## src/rtl/interrupt_controller_n_pkg.sv

```systemverilog
// Shared definitions for the interrupt controller:
// register map, control bits and FSM states.
package interrupt_controller_n_pkg;

  localparam logic [2:0] ADDR_MASK    = 3'd0;
  localparam logic [2:0] ADDR_TRIGGER = 3'd1;
  localparam logic [2:0] ADDR_VBASE   = 3'd2;
  localparam logic [2:0] ADDR_CTRL    = 3'd3;
  localparam logic [2:0] ADDR_EOI     = 3'd4;
  localparam logic [2:0] ADDR_IRR     = 3'd5;
  localparam logic [2:0] ADDR_ISR     = 3'd6;
  localparam logic [2:0] ADDR_PTR     = 3'd7;

  localparam int CTRL_AUTO_EOI = 0;
  localparam int CTRL_ROTATE   = 1;
  localparam int EOI_SPECIFIC  = 7;

  typedef enum logic [1:0] {
    ST_IDLE,
    ST_REQUEST,
    ST_VECTOR
  } ic_state_e;

endpackage

```

## src/rtl/interrupt_controller_n_rotator.sv

```systemverilog
// Rotating priority encoder: channel ptr is highest,
// then ptr+1 and so on, wrapping modulo NUM_IRQ.
module priority_rotator_n #(
  parameter int NUM_IRQ = 16,
  parameter int PW      = $clog2(NUM_IRQ)
) (
  input  logic [NUM_IRQ-1:0] request,
  input  logic [PW-1:0]      ptr,
  output logic               valid,
  output logic [PW-1:0]      index
);

  logic [PW:0] c;

  // Walk from lowest priority to highest so the last hit wins.
  always_comb begin
    valid = 1'b0;
    index = '0;
    c     = '0;
    for (int i = NUM_IRQ - 1; i >= 0; i--) begin
      c = {1'b0, ptr} + (PW+1)'(i);
      if (c >= (PW+1)'(NUM_IRQ))
        c = c - (PW+1)'(NUM_IRQ);
      if (request[c[PW-1:0]]) begin
        valid = 1'b1;
        index = c[PW-1:0];
      end
    end
  end

endmodule

```

## src/rtl/interrupt_controller_n.sv

```systemverilog
// Fully nested, rotating-priority interrupt controller
// with edge/level channels and a CPU ack handshake.
module interrupt_controller_n
  import interrupt_controller_n_pkg::*;
#(
  parameter int NUM_IRQ      = 16,
  parameter int VECTOR_WIDTH = 8
) (
  input  logic                    clock,
  input  logic                    reset_n,
  input  logic [NUM_IRQ-1:0]      interrupt_request,
  input  logic                    write_enable,
  input  logic [2:0]              address,
  input  logic [31:0]             data_bus_in,
  input  logic                    read_enable,
  output logic [31:0]             data_bus_out,
  output logic                    interrupt_to_cpu,
  input  logic                    interrupt_acknowledge,
  output logic                    vector_valid,
  output logic [VECTOR_WIDTH-1:0] vector,
  output logic                    spurious
);

  localparam int PW = $clog2(NUM_IRQ);

  logic [NUM_IRQ-1:0]      mask_q, trig_q;
  logic [NUM_IRQ-1:0]      irr_q, isr_q, prev_q;
  logic [VECTOR_WIDTH-1:0] vbase_q, vec_q;
  logic [1:0]              ctrl_q;
  logic [PW-1:0]           ptr_q;
  logic                    spur_q;
  logic [31:0]             rd_q, rd_d;
  ic_state_e               state_q, state_d;

  logic [NUM_IRQ-1:0] irr_eff, rise, eoi_clr, ack_clr;
  logic [NUM_IRQ-1:0] isr_post, isr_d, irr_d;
  logic [NUM_IRQ-1:0] allowed, eligible;
  logic [PW-1:0]      ptr_post, ptr_d, eoi_idx;
  logic               eoi_wr, eoi_hit, lvl_ok, ack_take;
  logic               isr_pre_valid, isr_top_valid, win_valid;
  logic [PW-1:0]      isr_pre_idx, isr_top_idx, win_idx;
  logic               unused_bits;

  assign unused_bits = ^data_bus_in;

  function automatic logic [PW-1:0] next_ch(
    input logic [PW-1:0] ch
  );
    return (ch == PW'(NUM_IRQ - 1)) ? '0 : ch + PW'(1);
  endfunction

  function automatic logic [PW:0] rank_of(
    input logic [PW-1:0] ch,
    input logic [PW-1:0] p
  );
    logic [PW:0] r;
    r = {1'b0, ch} + (PW+1)'(NUM_IRQ) - {1'b0, p};
    if (r >= (PW+1)'(NUM_IRQ))
      r = r - (PW+1)'(NUM_IRQ);
    return r;
  endfunction

  assign irr_eff = (trig_q & irr_q)
                 | (~trig_q & interrupt_request);
  assign rise    = interrupt_request & ~prev_q;
  assign eoi_wr  = write_enable && (address == ADDR_EOI);
  assign lvl_ok  = {27'd0, data_bus_in[4:0]}
                   < 32'(NUM_IRQ);

  priority_rotator_n #(.NUM_IRQ(NUM_IRQ)) u_isr_pre (
    .request (isr_q),
    .ptr     (ptr_q),
    .valid   (isr_pre_valid),
    .index   (isr_pre_idx)
  );

  // EOI is resolved before the acknowledge looks at ISR.
  always_comb begin
    eoi_hit = 1'b0;
    eoi_idx = '0;
    eoi_clr = '0;
    if (eoi_wr) begin
      if (data_bus_in[EOI_SPECIFIC]) begin
        eoi_hit = lvl_ok;
        eoi_idx = PW'(data_bus_in[4:0]);
      end else begin
        eoi_hit = isr_pre_valid;
        eoi_idx = isr_pre_idx;
      end
    end
    if (eoi_hit)
      eoi_clr[eoi_idx] = 1'b1;
    isr_post = isr_q & ~eoi_clr;
    ptr_post = (eoi_hit && ctrl_q[CTRL_ROTATE])
             ? next_ch(eoi_idx) : ptr_q;
  end

  priority_rotator_n #(.NUM_IRQ(NUM_IRQ)) u_isr_top (
    .request (isr_post),
    .ptr     (ptr_post),
    .valid   (isr_top_valid),
    .index   (isr_top_idx)
  );

  always_comb begin
    allowed = '0;
    for (int c = 0; c < NUM_IRQ; c++)
      allowed[c] = !isr_top_valid
        || (rank_of(PW'(c), ptr_post)
            < rank_of(isr_top_idx, ptr_post));
    eligible = irr_eff & ~mask_q & allowed;
  end

  priority_rotator_n #(.NUM_IRQ(NUM_IRQ)) u_win (
    .request (eligible),
    .ptr     (ptr_post),
    .valid   (win_valid),
    .index   (win_idx)
  );

  assign ack_take = (state_q == ST_REQUEST)
                 && interrupt_acknowledge;

  always_comb begin
    isr_d   = isr_post;
    ptr_d   = ptr_post;
    ack_clr = '0;
    if (ack_take && win_valid) begin
      if (!ctrl_q[CTRL_AUTO_EOI])
        isr_d[win_idx] = 1'b1;
      else if (ctrl_q[CTRL_ROTATE])
        ptr_d = next_ch(win_idx);
      if (trig_q[win_idx])
        ack_clr[win_idx] = 1'b1;
    end
    // A fresh edge beats the acknowledge clear.
    irr_d = (irr_q & ~ack_clr) | rise;
  end

  always_ff @(posedge clock or negedge reset_n) begin
    if (!reset_n) begin
      state_q <= ST_IDLE;
    end else begin
      state_q <= state_d;
    end
  end

  always_comb begin
    state_d = state_q;
    unique case (1'b1)
      state_q == ST_IDLE:
        if (|eligible) state_d = ST_REQUEST;
      state_q == ST_REQUEST:
        if (ack_take)        state_d = ST_VECTOR;
        else if (!(|eligible)) state_d = ST_IDLE;
      default:
        state_d = ST_IDLE;
    endcase
  end

  always_comb begin
    interrupt_to_cpu = (state_q == ST_REQUEST);
    vector_valid     = (state_q == ST_VECTOR);
    vector           = vector_valid ? vec_q : '0;
    spurious         = vector_valid && spur_q;
  end

  always_comb begin
    unique case (address)
      ADDR_MASK:    rd_d = 32'(mask_q);
      ADDR_TRIGGER: rd_d = 32'(trig_q);
      ADDR_VBASE:   rd_d = 32'(vbase_q);
      ADDR_CTRL:    rd_d = 32'(ctrl_q);
      ADDR_IRR:     rd_d = 32'(irr_eff);
      ADDR_ISR:     rd_d = 32'(isr_q);
      ADDR_PTR:     rd_d = 32'(ptr_q);
      default:      rd_d = '0;
    endcase
  end

  always_ff @(posedge clock or negedge reset_n) begin
    if (!reset_n) begin
      mask_q  <= '1;
      trig_q  <= '0;
      vbase_q <= '0;
      ctrl_q  <= '0;
      irr_q   <= '0;
      isr_q   <= '0;
      ptr_q   <= '0;
      prev_q  <= '0;
      vec_q   <= '0;
      spur_q  <= 1'b0;
      rd_q    <= '0;
    end else begin
      irr_q  <= irr_d;
      isr_q  <= isr_d;
      ptr_q  <= ptr_d;
      prev_q <= interrupt_request;
      rd_q   <= read_enable ? rd_d : '0;
      if (ack_take) begin
        spur_q <= !win_valid;
        vec_q  <= win_valid
          ? vbase_q + VECTOR_WIDTH'(win_idx)
          : vbase_q + VECTOR_WIDTH'(NUM_IRQ - 1);
      end
      if (write_enable) begin
        unique case (address)
          ADDR_MASK:
            mask_q <= data_bus_in[NUM_IRQ-1:0];
          ADDR_TRIGGER:
            trig_q <= data_bus_in[NUM_IRQ-1:0];
          ADDR_VBASE:
            vbase_q <= data_bus_in[VECTOR_WIDTH-1:0];
          ADDR_CTRL:
            ctrl_q <= data_bus_in[1:0];
          default: ;
        endcase
      end
    end
  end

  assign data_bus_out = rd_q;

endmodule
```

## config.mk

```make
export PLATFORM = ihp-sg13g2
export DESIGN_NAME = interrupt_controller_n
export DESIGN_NICKNAME = d
export VERILOG_FILES = /design/src/rtl/interrupt_controller_n_pkg.sv /design/src/rtl/interrupt_controller_n_rotator.sv /design/src/rtl/interrupt_controller_n.sv
export SDC_FILE = /design/constraint.sdc
export NUM_CORES = 1
export LEC_CHECK = 0
export BUFFER_PORTS_ARGS = -buffer_cell sg13g2_buf_2
export CORE_MARGIN = 18
export CORE_UTILIZATION = 55
export CTS_BUF_LIST = sg13g2_buf_4 sg13g2_buf_8 sg13g2_buf_16
export DETAILED_ROUTE_END_ITERATION = 10
export PLACE_DENSITY = 0.76
export SYNTH_ARGS = -nofsm -noshare
export SYNTH_HDL_FRONTEND = slang
export SYNTH_SLANG_ARGS = --single-unit
```

## constraint.sdc

```tcl
create_clock -name clock -period 18.54 [get_ports clock]
set_input_delay 1.854 -clock clock [delete_from_list [all_inputs] [get_ports clock]]
set_output_delay 1.854 -clock clock [all_outputs]
set_load 0.005 [all_outputs]
```

==> flow_metrics.env, run 1 <==
export IMPL_outcome="complete, but fails checks"
export IMPL_violations="max-fanout violations"
export IMPL_period_minus_slack_ns=10.46
export IMPL_skew_ns=0.007249
export IMPL_maxCapViolCount=0
export IMPL_drtAntennaViolNets=0
export IMPL_drv_slew=0
export IMPL_synth_most_common_cell="nand2_1"
export IMPL_antenna_found_initial=0
export IMPL_startpoint_type="input pin"
export IMPL_fin_crit_sh=0.5641
export IMPL_worstPathRequired_ns=18.79
export IMPL_cts_buffer_depth=3
export IMPL_metal2_usage=0.3474
export IMPL_max_stage_delay_ns=0.59
export IMPL_fillers=3270
export IMPL_ys_seq_area_frac=0.1867
export IMPL_worstMarginPinSlew_ns=0.7176
export IMPL_timing_final_ws_setup_ns=8.082
export IMPL_overflow=0
export IMPL_end_kind="flop"
export IMPL_synthesis_area_um2=31750
export IMPL_synth_flop_cell="dfrbpq_1"
export IMPL_nets=2391
export IMPL_cts_tree="built"
export IMPL_grt_pass1_vias=17828
export IMPL_die_y_um=276.3
export IMPL_syn_inst=2401
export IMPL_drive_gt1_frac=0.07949
export IMPL_slowest_stage="a22oi_1"
export IMPL_syn_area_per_cell_um2=13.22
export IMPL_io_buffer_count=66
export IMPL_cp_arrival_ns=10.71
export IMPL_start_util=0.5556
export IMPL_fp_dieArea_um2=76330
export IMPL_wl_per_cell_um=37.13
export IMPL_cts_made_buffers=49
export IMPL_maxSlewHeadroom=0.7138
export IMPL_place_congestion=0.6452
export IMPL_rsz0062_at_grt="false"
export IMPL_fmax_mhz=95.62
export IMPL_critical_path_most_common_cell="a22oi_1"
export IMPL_busiest_layer="Metal2"
export IMPL_synth_commonest_cells="222 x nand2_1, 208 x o21ai_1, 172 x nor2_1"
export IMPL_finalHoldViolations=0
export IMPL_drc=0
export IMPL_synth_area_top_cells="dfrbpq_1 19%, mux4_1 9.1%, mux2_1 7.0%, o21ai_1 5.9%, nand2_1 5.1%"
export IMPL_fanout_violations=1
export IMPL_cts_resized=0
export IMPL_insertion_delay_ns=0.37
export IMPL_critPathKind="input pin to flop"
export IMPL_netlist_area_leader_share=0.1867
export IMPL_path_max_fanout=7
export IMPL_hp_class="flop to flop"
export IMPL_post_place_ws_ns=8.051
export IMPL_grtUsageTotal=0.1443
export IMPL_taps=0
export IMPL_clockRootBuffer="buf_8"
export IMPL_cts_sinks=121
export IMPL_rows=63
export IMPL_vias=19231
export IMPL_syn_to_final_growth_pct=-2.080
export IMPL_cts_htree_levels=5
export IMPL_grt_pass1_wl_um=130400
export IMPL_gr_usage_metal4=0.02071
export IMPL_synth_distinct_cells=43
export IMPL_routed_via_density=8.218
export IMPL_hpwlAfterDp_um=69630
export IMPL_wirelength_um=86880
export IMPL_setup_violations=0
export IMPL_firstDrtPassIters=5
export IMPL_grt_max_degree=17
export IMPL_use_metal3=0.2220
export IMPL_first_iter_violations=2026
export IMPL_clk_pin_slew_worst_paths_ns=0.02
export IMPL_ys_warn_count=1
export IMPL_io_pins=99
export IMPL_antenna_cells=0
export IMPL_setup_tns_ns=0
export IMPL_postCtsSetupRepairBufs=0
export IMPL_die_x_um=276.3
export IMPL_yosys_area_top_type="dfrbpq_1"
export IMPL_ys_ff_latch=121
export IMPL_design_core_area_um2=57150
export IMPL_ctsHoldBuffers=0
==> worst max-delay path, delay by kind of cell <==
family | cells | cell delay, ns
AOI/OAI and AO/OA | 16 | 4.36
and+or+nand+nor | 13 | 2.80
buffers and inverters | 5 | 0.91
muxes | 3 | 0.77
==> cell families (layout without fill, tap and decap cells) <==
family	after synthesis	count (layout)	share of synthesized area
AO/OA/AOI/OAI	616	616	0.2089
other	1	16	0.0002286
buffers and inverters	476	400	0.1516
flip-flops	121	121	0.1867
multiplexers	198	198	0.1609
XOR/XNOR	35	35	0.01600
AND/OR/NAND/NOR	954	954	0.2756
==> registers in the layout (all words and copies together) (netlist names) <==
| register | flops |
|---|---|
| prev_q | 16 |
| isr_q | 16 |
| data_bus_out | 16 |
| spur_q | 1 |
| mask_q | 16 |
| ctrl_q | 2 |
| ptr_q | 4 |
| vec_q | 8 |
| irr_q | 16 |
| trig_q | 16 |
| state_q | 2 |
| vbase_q | 8 |
==> worst paths after layout <==
path	startpoint	end	slack (ns)	cells after the start
max	address[2]	vec_q[4]	8.08	37
min	prev_q[8]	irr_q[8]	0.25	1
max reg2reg	ptr_q[0]	vec_q[4]	8.43	40
min reg2reg	prev_q[8]	irr_q[8]	0.25	1
max in group asynchronous	reset_n	data_bus_out[14]	15.80	5
min in group asynchronous	reset_n	prev_q[12]	1.71	1
==> cells in the final DEF (no fill, tap or decap), types with 13 or more instances in the layout <==
| cell type | count |
|---|---|
| buf_8 | 33 |
| nand3_1 | 110 |
| nor2_1 | 172 |
| buf_1 | 208 |
| a21o_1 | 67 |
| a22oi_1 | 74 |
| buf_16 | 16 |
| or4_1 | 25 |
| or2_1 | 18 |
| and2_1 | 96 |
| nor2b_1 | 43 |
| a21oi_1 | 144 |
| nor3_1 | 54 |
| xnor2_1 | 34 |
| a21oi_2 | 20 |
| and4_1 | 13 |
| inv_1 | 72 |
| a221oi_1 | 102 |
| mux2_1 | 122 |
| nor4_1 | 27 |
| o21ai_1 | 208 |
| nand2b_1 | 31 |
| mux4_1 | 76 |
| nand2_1 | 222 |
| tielo | 16 |
| dfrbpq_1 | 121 |
| nand4_1 | 36 |
| or3_1 | 18 |
| and3_1 | 28 |
| buf_2 | 66 |
| nand3b_1 | 16 |
==> layout make-up <==
cell class / instances / area (um^2) / area share
Clock buffer: 49 / 1504 / 0.04838
Inverter: 70 / 393.7 / 0.01266
Timing Repair Buffer: 274 / 2108 / 0.06781
Tie cell: 16 / 116.1 / 0.003735
Clock inverter: 7 / 38.10 / 0.001225
Sequential cell: 121 / 5928 / 0.1907
Multi-Input combinational cell: 1803 / 21000 / 0.6755
==> per-stage QoR <==
step	cell area [um^2]	cells	hold WS [ns]	util
floorplan	31860	2416	0.2376	-
global placement	29550	2284	0.2404	0.5170
detailed placement	29550	2284	0.2433	0.5170
CTS	31090	2340	0.2506	0.5440
global route	31090	2340	0.2577	0.5440
finish	31090	2340	0.2496	0.5440
==> metal layers <==
layer	wire, um	share of wire	vias up
Metal1	-	-	8540
Metal2	37270	0.43	8998
Metal3	37340	0.43	1615
Metal4	11310	0.13	78
Metal5	961	0.011	-
Power of run 1 is not shown: default switching activity piles up to over one toggle a cycle in this logic, so the estimate is an artifact.
==> inputs of run 2 (changes only) <==
--- a/config.mk
+++ b/config.mk
@@ -5,12 +5,13 @@
 export SDC_FILE = /design/constraint.sdc
 export NUM_CORES = 1
 export LEC_CHECK = 0
+export ABC_AREA = 1
 export BUFFER_PORTS_ARGS = -buffer_cell sg13g2_buf_2
 export CORE_MARGIN = 18
 export CORE_UTILIZATION = 55
 export CTS_BUF_LIST = sg13g2_buf_4 sg13g2_buf_8 sg13g2_buf_16
 export DETAILED_ROUTE_END_ITERATION = 10
-export PLACE_DENSITY = 0.76
+export PLACE_DENSITY = 0.8
 export SYNTH_ARGS = -nofsm -noshare
 export SYNTH_HDL_FRONTEND = slang
 export SYNTH_SLANG_ARGS = --single-unit
==> constraint.sdc (replaced) <==
create_clock -name clock -period 8.69 [get_ports clock]
set_input_delay 0.869 -clock clock [delete_from_list [all_inputs] [get_ports clock]]
set_output_delay 0.869 -clock clock [all_outputs]
set_load 0.005 [all_outputs]
==> run 2 against run 1 <==
Effect of this change:
- the run still ends with max-fanout violations unresolved
- hold slack worse by 0.0042 ns
- largest cell class unchanged
- area after synthesis is 30% lower
- clock skew is 0.016 ns higher
- design area is 24% lower
- critical path depth is 45 higher
- highest routed layer unchanged
- count of clock-buffer cells in the layout stayed put
- sequential cell count stayed put
==> flow_metrics.env, run 2 <==
export IMPL_violations="max-fanout violations"
export IMPL_maxSlewHeadroom=0.7888
export IMPL_path_max_fanout=8
export IMPL_fp_dieArea_um2=56160
export IMPL_outcome="complete, but fails checks"
export IMPL_cts_buffer_depth=3
export IMPL_wirelength_um=53720
export IMPL_die_x_um=237.0
export IMPL_die_y_um=237.0
export IMPL_grt_pass1_vias=12410
export IMPL_grt_max_degree=17
export IMPL_ys_warn_count=1
export IMPL_grt_pass1_wl_um=82120
export IMPL_critPathKind="flop to flop"
export IMPL_antenna_cells=0
export IMPL_io_buffer_count=66
export IMPL_maxCapViolCount=0
export IMPL_fin_crit_sh=0.9127
export IMPL_antenna_found_initial=0
export IMPL_use_metal3=0.1889
export IMPL_taps=0
export IMPL_synth_flop_cell="dfrbpq_1"
export IMPL_ctsHoldBuffers=0
export IMPL_period_minus_slack_ns=7.932
export IMPL_synth_most_common_cell="nand2_1"
export IMPL_routed_via_density=6.589
export IMPL_cts_sinks=121
export IMPL_insertion_delay_ns=0.37
export IMPL_wl_per_cell_um=26.26
export IMPL_design_core_area_um2=39440
export IMPL_fin_area_um2=23710
export IMPL_rows=52
export IMPL_worstMarginPinSlew_ns=0.5296
export IMPL_ys_ff_latch=121
export IMPL_final_common_cell="nand2_1"
export IMPL_clockRootBuffer="buf_8"
export IMPL_setup_tns_ns=0
export IMPL_metal2_usage=0.3101
export IMPL_synthesis_area_um2=22220
export IMPL_place_congestion=0.5572
export IMPL_hold_path_startpoint="prev_q[4]"
export IMPL_dr_wl_metal4_um=4641
export IMPL_yosys_area_top_type="dfrbpq_1"
export IMPL_crit_start="ptr_q[1]"
export IMPL_dr_wl_metal3_um=22770
export IMPL_hpwlAfterDp_um=42900
export IMPL_cts_htree_levels=5
export IMPL_nets=2097
export IMPL_netlist_area_leader_share=0.2668
export IMPL_end_kind="flop"
export IMPL_ys_seq_area_frac=0.2668
export IMPL_firstDrtPassIters=5
export IMPL_timing_hold_ws_ns=0.2454
export IMPL_dpl_cell_area_um2=21950
export IMPL_gr_usage_metal4=0.007116
export IMPL_drtAntennaViolNets=0
export IMPL_slowest_stage="dfrbpq_1"
export IMPL_synth_commonest_cells="402 x nand2_1, 231 x nand3_1, 177 x nand2_2"
export IMPL_setup_violations=0
export IMPL_hp_class="flop to flop"
export IMPL_synth_distinct_cells=38
export IMPL_drc=0
export IMPL_synth_area_top_cells="dfrbpq_1 27%, nand2_1 13%, nand3_1 9.4%, nand2_2 8.7%, a21oi_1 6.6%"
export IMPL_grtUsageTotal=0.1233
export IMPL_worstPathRequired_ns=8.92
export IMPL_syn_to_final_growth_pct=6.705
export IMPL_io_pins=99
export IMPL_clk_pin_slew_worst_paths_ns=0.02
export IMPL_cts_made_buffers=49
export IMPL_critical_path_most_common_cell="nand2_2"
export IMPL_fmax_mhz=126.1
export IMPL_first_iter_violations=1339
export IMPL_cts_tree="built"
export IMPL_drive_gt1_frac=0.1999
export IMPL_rsz0062_at_grt="false"
export IMPL_wl_metal2_um=26100
export IMPL_skew_ns=0.02282
export IMPL_max_stage_delay_ns=0.21
export IMPL_start_util=0.5634
export IMPL_drv_slew=0
export IMPL_vias=13482
export IMPL_busiest_layer="Metal2"
export IMPL_layout_cells_most_common_list="402 x nand2_1, 231 x nand3_1, 177 x nand2_2"
export IMPL_startpoint_type="flop"
export IMPL_syn_area_per_cell_um2=11.58
export IMPL_fanout_violations=1
export IMPL_finalHoldViolations=0
export IMPL_cp_arrival_ns=8.17
export IMPL_overflow=0
export IMPL_syn_inst=1918
export IMPL_r2r_start="ptr_q[1]"
-- run 2: cell count changes in the layout (fill, tap and decap cells not counted), moves of 47 or more --
| cell | delta |
|---|---|
| nor3_1 | -47 |
| a22oi_1 | -62 |
| inv_1 | +55 |
| mux4_1 | -76 |
| nand2_2 | +168 |
| nand2_1 | +180 |
| o21ai_1 | -67 |
| buf_1 | -87 |
| a21o_1 | -56 |
| a221oi_1 | -87 |
| and2_1 | -88 |
| nand3_1 | +121 |
| mux2_1 | -118 |
-- run 2: cell type report --
cell class,instances,area (um^2)
fill,2183,15730
multi-input combinational,1494,13500
sequential,121,5928
timing repair buffer,200,1615
clock buffer,49,1504
inverter,159,1002
tie,16,116.1
clock inverter,7,38.10
-- run 2: timing repair --
item,4_1_cts,5_1_grt
endpoints found under the setup margin,0,21
setup buffers,0,23
resized for setup,0,9
-- run 2: cell families (layout without fill, tap and decap cells) --
logic type	count (synthesis)	count (layout)	share of synthesized area
DFF	121	121	0.2668
other	1	16	0.0003267
xor gates and xnor gates	31	31	0.02025
and+or+nand+nor	1108	1108	0.4318
buffers and inverters	302	415	0.1254
muxes	4	4	0.003267
AOI/OAI and AO/OA	351	351	0.1522
-- run 2: per-stage QoR --
step / std cells / util / setup slack (ns)
floorplan: 1933 / - / 2.654
global placement: 1967 / 0.5565 / 0.6942
detailed placement: 1967 / 0.5565 / 0.4505
CTS: 2023 / 0.5956 / 0.3827
global route: 2046 / 0.6011 / 0.0009415
finish: 2046 / 0.6011 / 0.7582
-- run 2: final timing paths --
kind                       cells after the start  slack (ns)        end
min reg2reg                                    1        0.25   irr_q[4]
min                                            1        0.25   irr_q[4]
min in group asynchronous                      1        0.77  trig_q[3]
max                                           82        0.76  irr_q[10]
max in group asynchronous                      5        6.89  irr_q[12]
max reg2reg                                   82        0.76  irr_q[10]
-- run 2: routing by layer --
metal	up-vias	share of wire
Metal1	6536	-
Metal5	-	0.0038
Metal2	6205	0.49
Metal3	721	0.42
Metal4	20	0.086
-- run 2: worst max-delay path: cells and delay by family, from the launching register on --
kind	cells	cell delay, ns
AO/OA/AOI/OAI	10	1.09
buffers and inverters	13	1.85
flip-flops	1	0.21
multiplexers	1	0.13
AND/OR/NAND/NOR	58	4.50
Power of run 2 is left out for the same reason.
==> inputs of run 3 (changes only) <==
==> constraint.sdc (replaced) <==
create_clock -name clock -period 7 [get_ports clock]
set_input_delay 0.7 -clock clock [delete_from_list [all_inputs] [get_ports clock]]
set_output_delay 0.7 -clock clock [all_outputs]
set_load 0.005 [all_outputs]
==> run 3 against run 2 <==
Effect of this change:
- hold slack improved by 0.0073 ns
- register-to-register slack got worse by 1.1 ns
- sequential share of layout area fell by 3.1 points
- critical path depth rose by 4
- wire length rose by 20%
- design area rose by 14%
- final cell count rose by 16%
- critical endpoint is now irr_q[5]
- setup slack got worse by 1.1 ns
- the flow finishes with violations (max-fanout violations, negative setup slack)
- maximum frequency rose by 8.6%
- die area did not move
==> flow_metrics.env, run 3 (synthesis gave the netlist of run 2 again) <==
export IMPL_outcome="complete, but fails checks"
export IMPL_violations="max-fanout violations, negative setup slack"
export IMPL_die_y_um=237.0
export IMPL_firstDrtPassIters=5
export IMPL_insertion_delay_ns=0.38
export IMPL_syn_to_final_growth_pct=21.67
export IMPL_nets=2429
export IMPL_cts_made_buffers=49
export IMPL_path_max_fanout=7
export IMPL_period_minus_slack_ns=7.305
export IMPL_routed_via_density=6.630
export IMPL_start_util=0.5634
export IMPL_reg2reg_slack_ns=-0.31
export IMPL_post_place_ws_ns=-0.2509
export IMPL_antenna_cells=0
export IMPL_max_stage_delay_ns=0.24
export IMPL_worstMarginPinSlew_ns=0.3587
export IMPL_critPathKind="flop to flop"
export IMPL_grt_pass1_wl_um=91660
export IMPL_fin_crit_sh=1.044
export IMPL_vias=15765
export IMPL_utilization=0.6855
export IMPL_drv_slew=0
export IMPL_fanout_violations=1
export IMPL_wirelength_um=64370
export IMPL_clk_pin_slew_worst_paths_ns=0.02
export IMPL_design_core_area_um2=39440
export IMPL_wl_per_cell_um=27.07
export IMPL_maxSlewHeadroom=0.8569
export IMPL_io_pins=99
export IMPL_grtUsageTotal=0.1370
export IMPL_critical_path_most_common_cell="nand2_2"
export IMPL_final_cells=2378
export IMPL_fmax_mhz=136.9
export IMPL_antenna_found_initial=0
export IMPL_finalHoldViolations=0
export IMPL_hpwlAfterDp_um=44960
export IMPL_cts_htree_levels=5
export IMPL_slowest_stage="dfrbpq_2"
export IMPL_clockRootBuffer="buf_8"
export IMPL_hp_class="flop to flop"
export IMPL_ctsHoldBuffers=0
export IMPL_end_kind="flop"
export IMPL_drc=0
export IMPL_drive_gt1_frac=0.2473
export IMPL_grt_max_degree=17
export IMPL_maxCapViolCount=0
export IMPL_reg2reg_depth=86
export IMPL_grt_pass1_vias=13847
export IMPL_final_common_cell="buf_1"
export IMPL_whs_path_depth=1
export IMPL_rsz0062_at_grt="true"
export IMPL_rows=52
export IMPL_taps=0
export IMPL_timing_hold_ws_ns=0.2527
export IMPL_worstPathRequired_ns=7.24
export IMPL_startpoint_type="flop"
export IMPL_timing_final_ws_setup_ns=-0.3052
export IMPL_cts_sinks=121
export IMPL_die_x_um=237.0
export IMPL_cts_buffer_depth=3
export IMPL_io_buffer_count=66
export IMPL_setup_violations=22
export IMPL_layout_cells_most_common_list="382 x buf_1, 337 x nand2_1, 242 x nand2_2"
export IMPL_fp_dieArea_um2=56160
export IMPL_skew_ns=0.03155
export IMPL_drtAntennaViolNets=0
export IMPL_dp_cells=2171
export IMPL_first_iter_violations=1734
export IMPL_cp_arrival_ns=7.54
export IMPL_cts_tree="built"
export IMPL_overflow=0
export IMPL_place_congestion=0.5646
-- run 3: timing repair --
item / CTS / global route
setup endpoints to repair: 38 / 46
gates cloned: 0 / 0
pin swaps: 25 / 105
setup buffers: 62 / 98
gates resized for setup: 20 / 152
endpoints found under the hold margin: 0 / 0
-- run 3: worst paths after layout --
path                               to       from
setup / recovery             irr_q[5]   ptr_q[0]
hold / removal               irr_q[6]  prev_q[6]
setup reg to reg             irr_q[5]   ptr_q[0]
hold reg to reg              irr_q[6]  prev_q[6]
max in group asynchronous    isr_q[4]    reset_n
min in group asynchronous  vbase_q[6]    reset_n
-- run 3: critical path, delay by kind of cell, from the launching register on --
kind / cells / cell delay, ns
AND/OR/NAND/NOR: 53 / 3.69
AO/OA/AOI/OAI: 17 / 1.68
buffers and inverters: 15 / 1.39
XOR/XNOR: 1 / 0.17
flip-flops: 1 / 0.24
-- run 3: cell type report --
cell class	count	area, um^2
Multi-Input combinational cell	1494	13900
Fill cell	1911	12410
Sequential cell	121	5933
Timing Repair Buffer	532	4521
Clock buffer	49	1504
Inverter	159	1022
Tie cell	16	116.1
Clock inverter	7	38.10
-- run 3: through the flow --
stage	instance area (um^2)	setup TNS, ns
2_1_floorplan	22330	0
3_3_place_gp	23570	0
3_5_place_dp	23570	-4.486
4_1_cts	25650	-0.01289
5_1_grt	27030	-24.44
6_report	27030	-5.062
-- run 3: routing by layer --
| layer | GRT usage | vias to the layer above | wire length [um] |
|---|---|---|---|
| Metal1 | - | 7200 | - |
| Metal5 | 0 | - | 230 |
| Metal3 | 0.2061 | 1349 | 25800 |
| Metal4 | 0.01269 | 42 | 8785 |
| Metal2 | 0.3450 | 7174 | 29550 |
Power of run 3 is left out for the same reason.
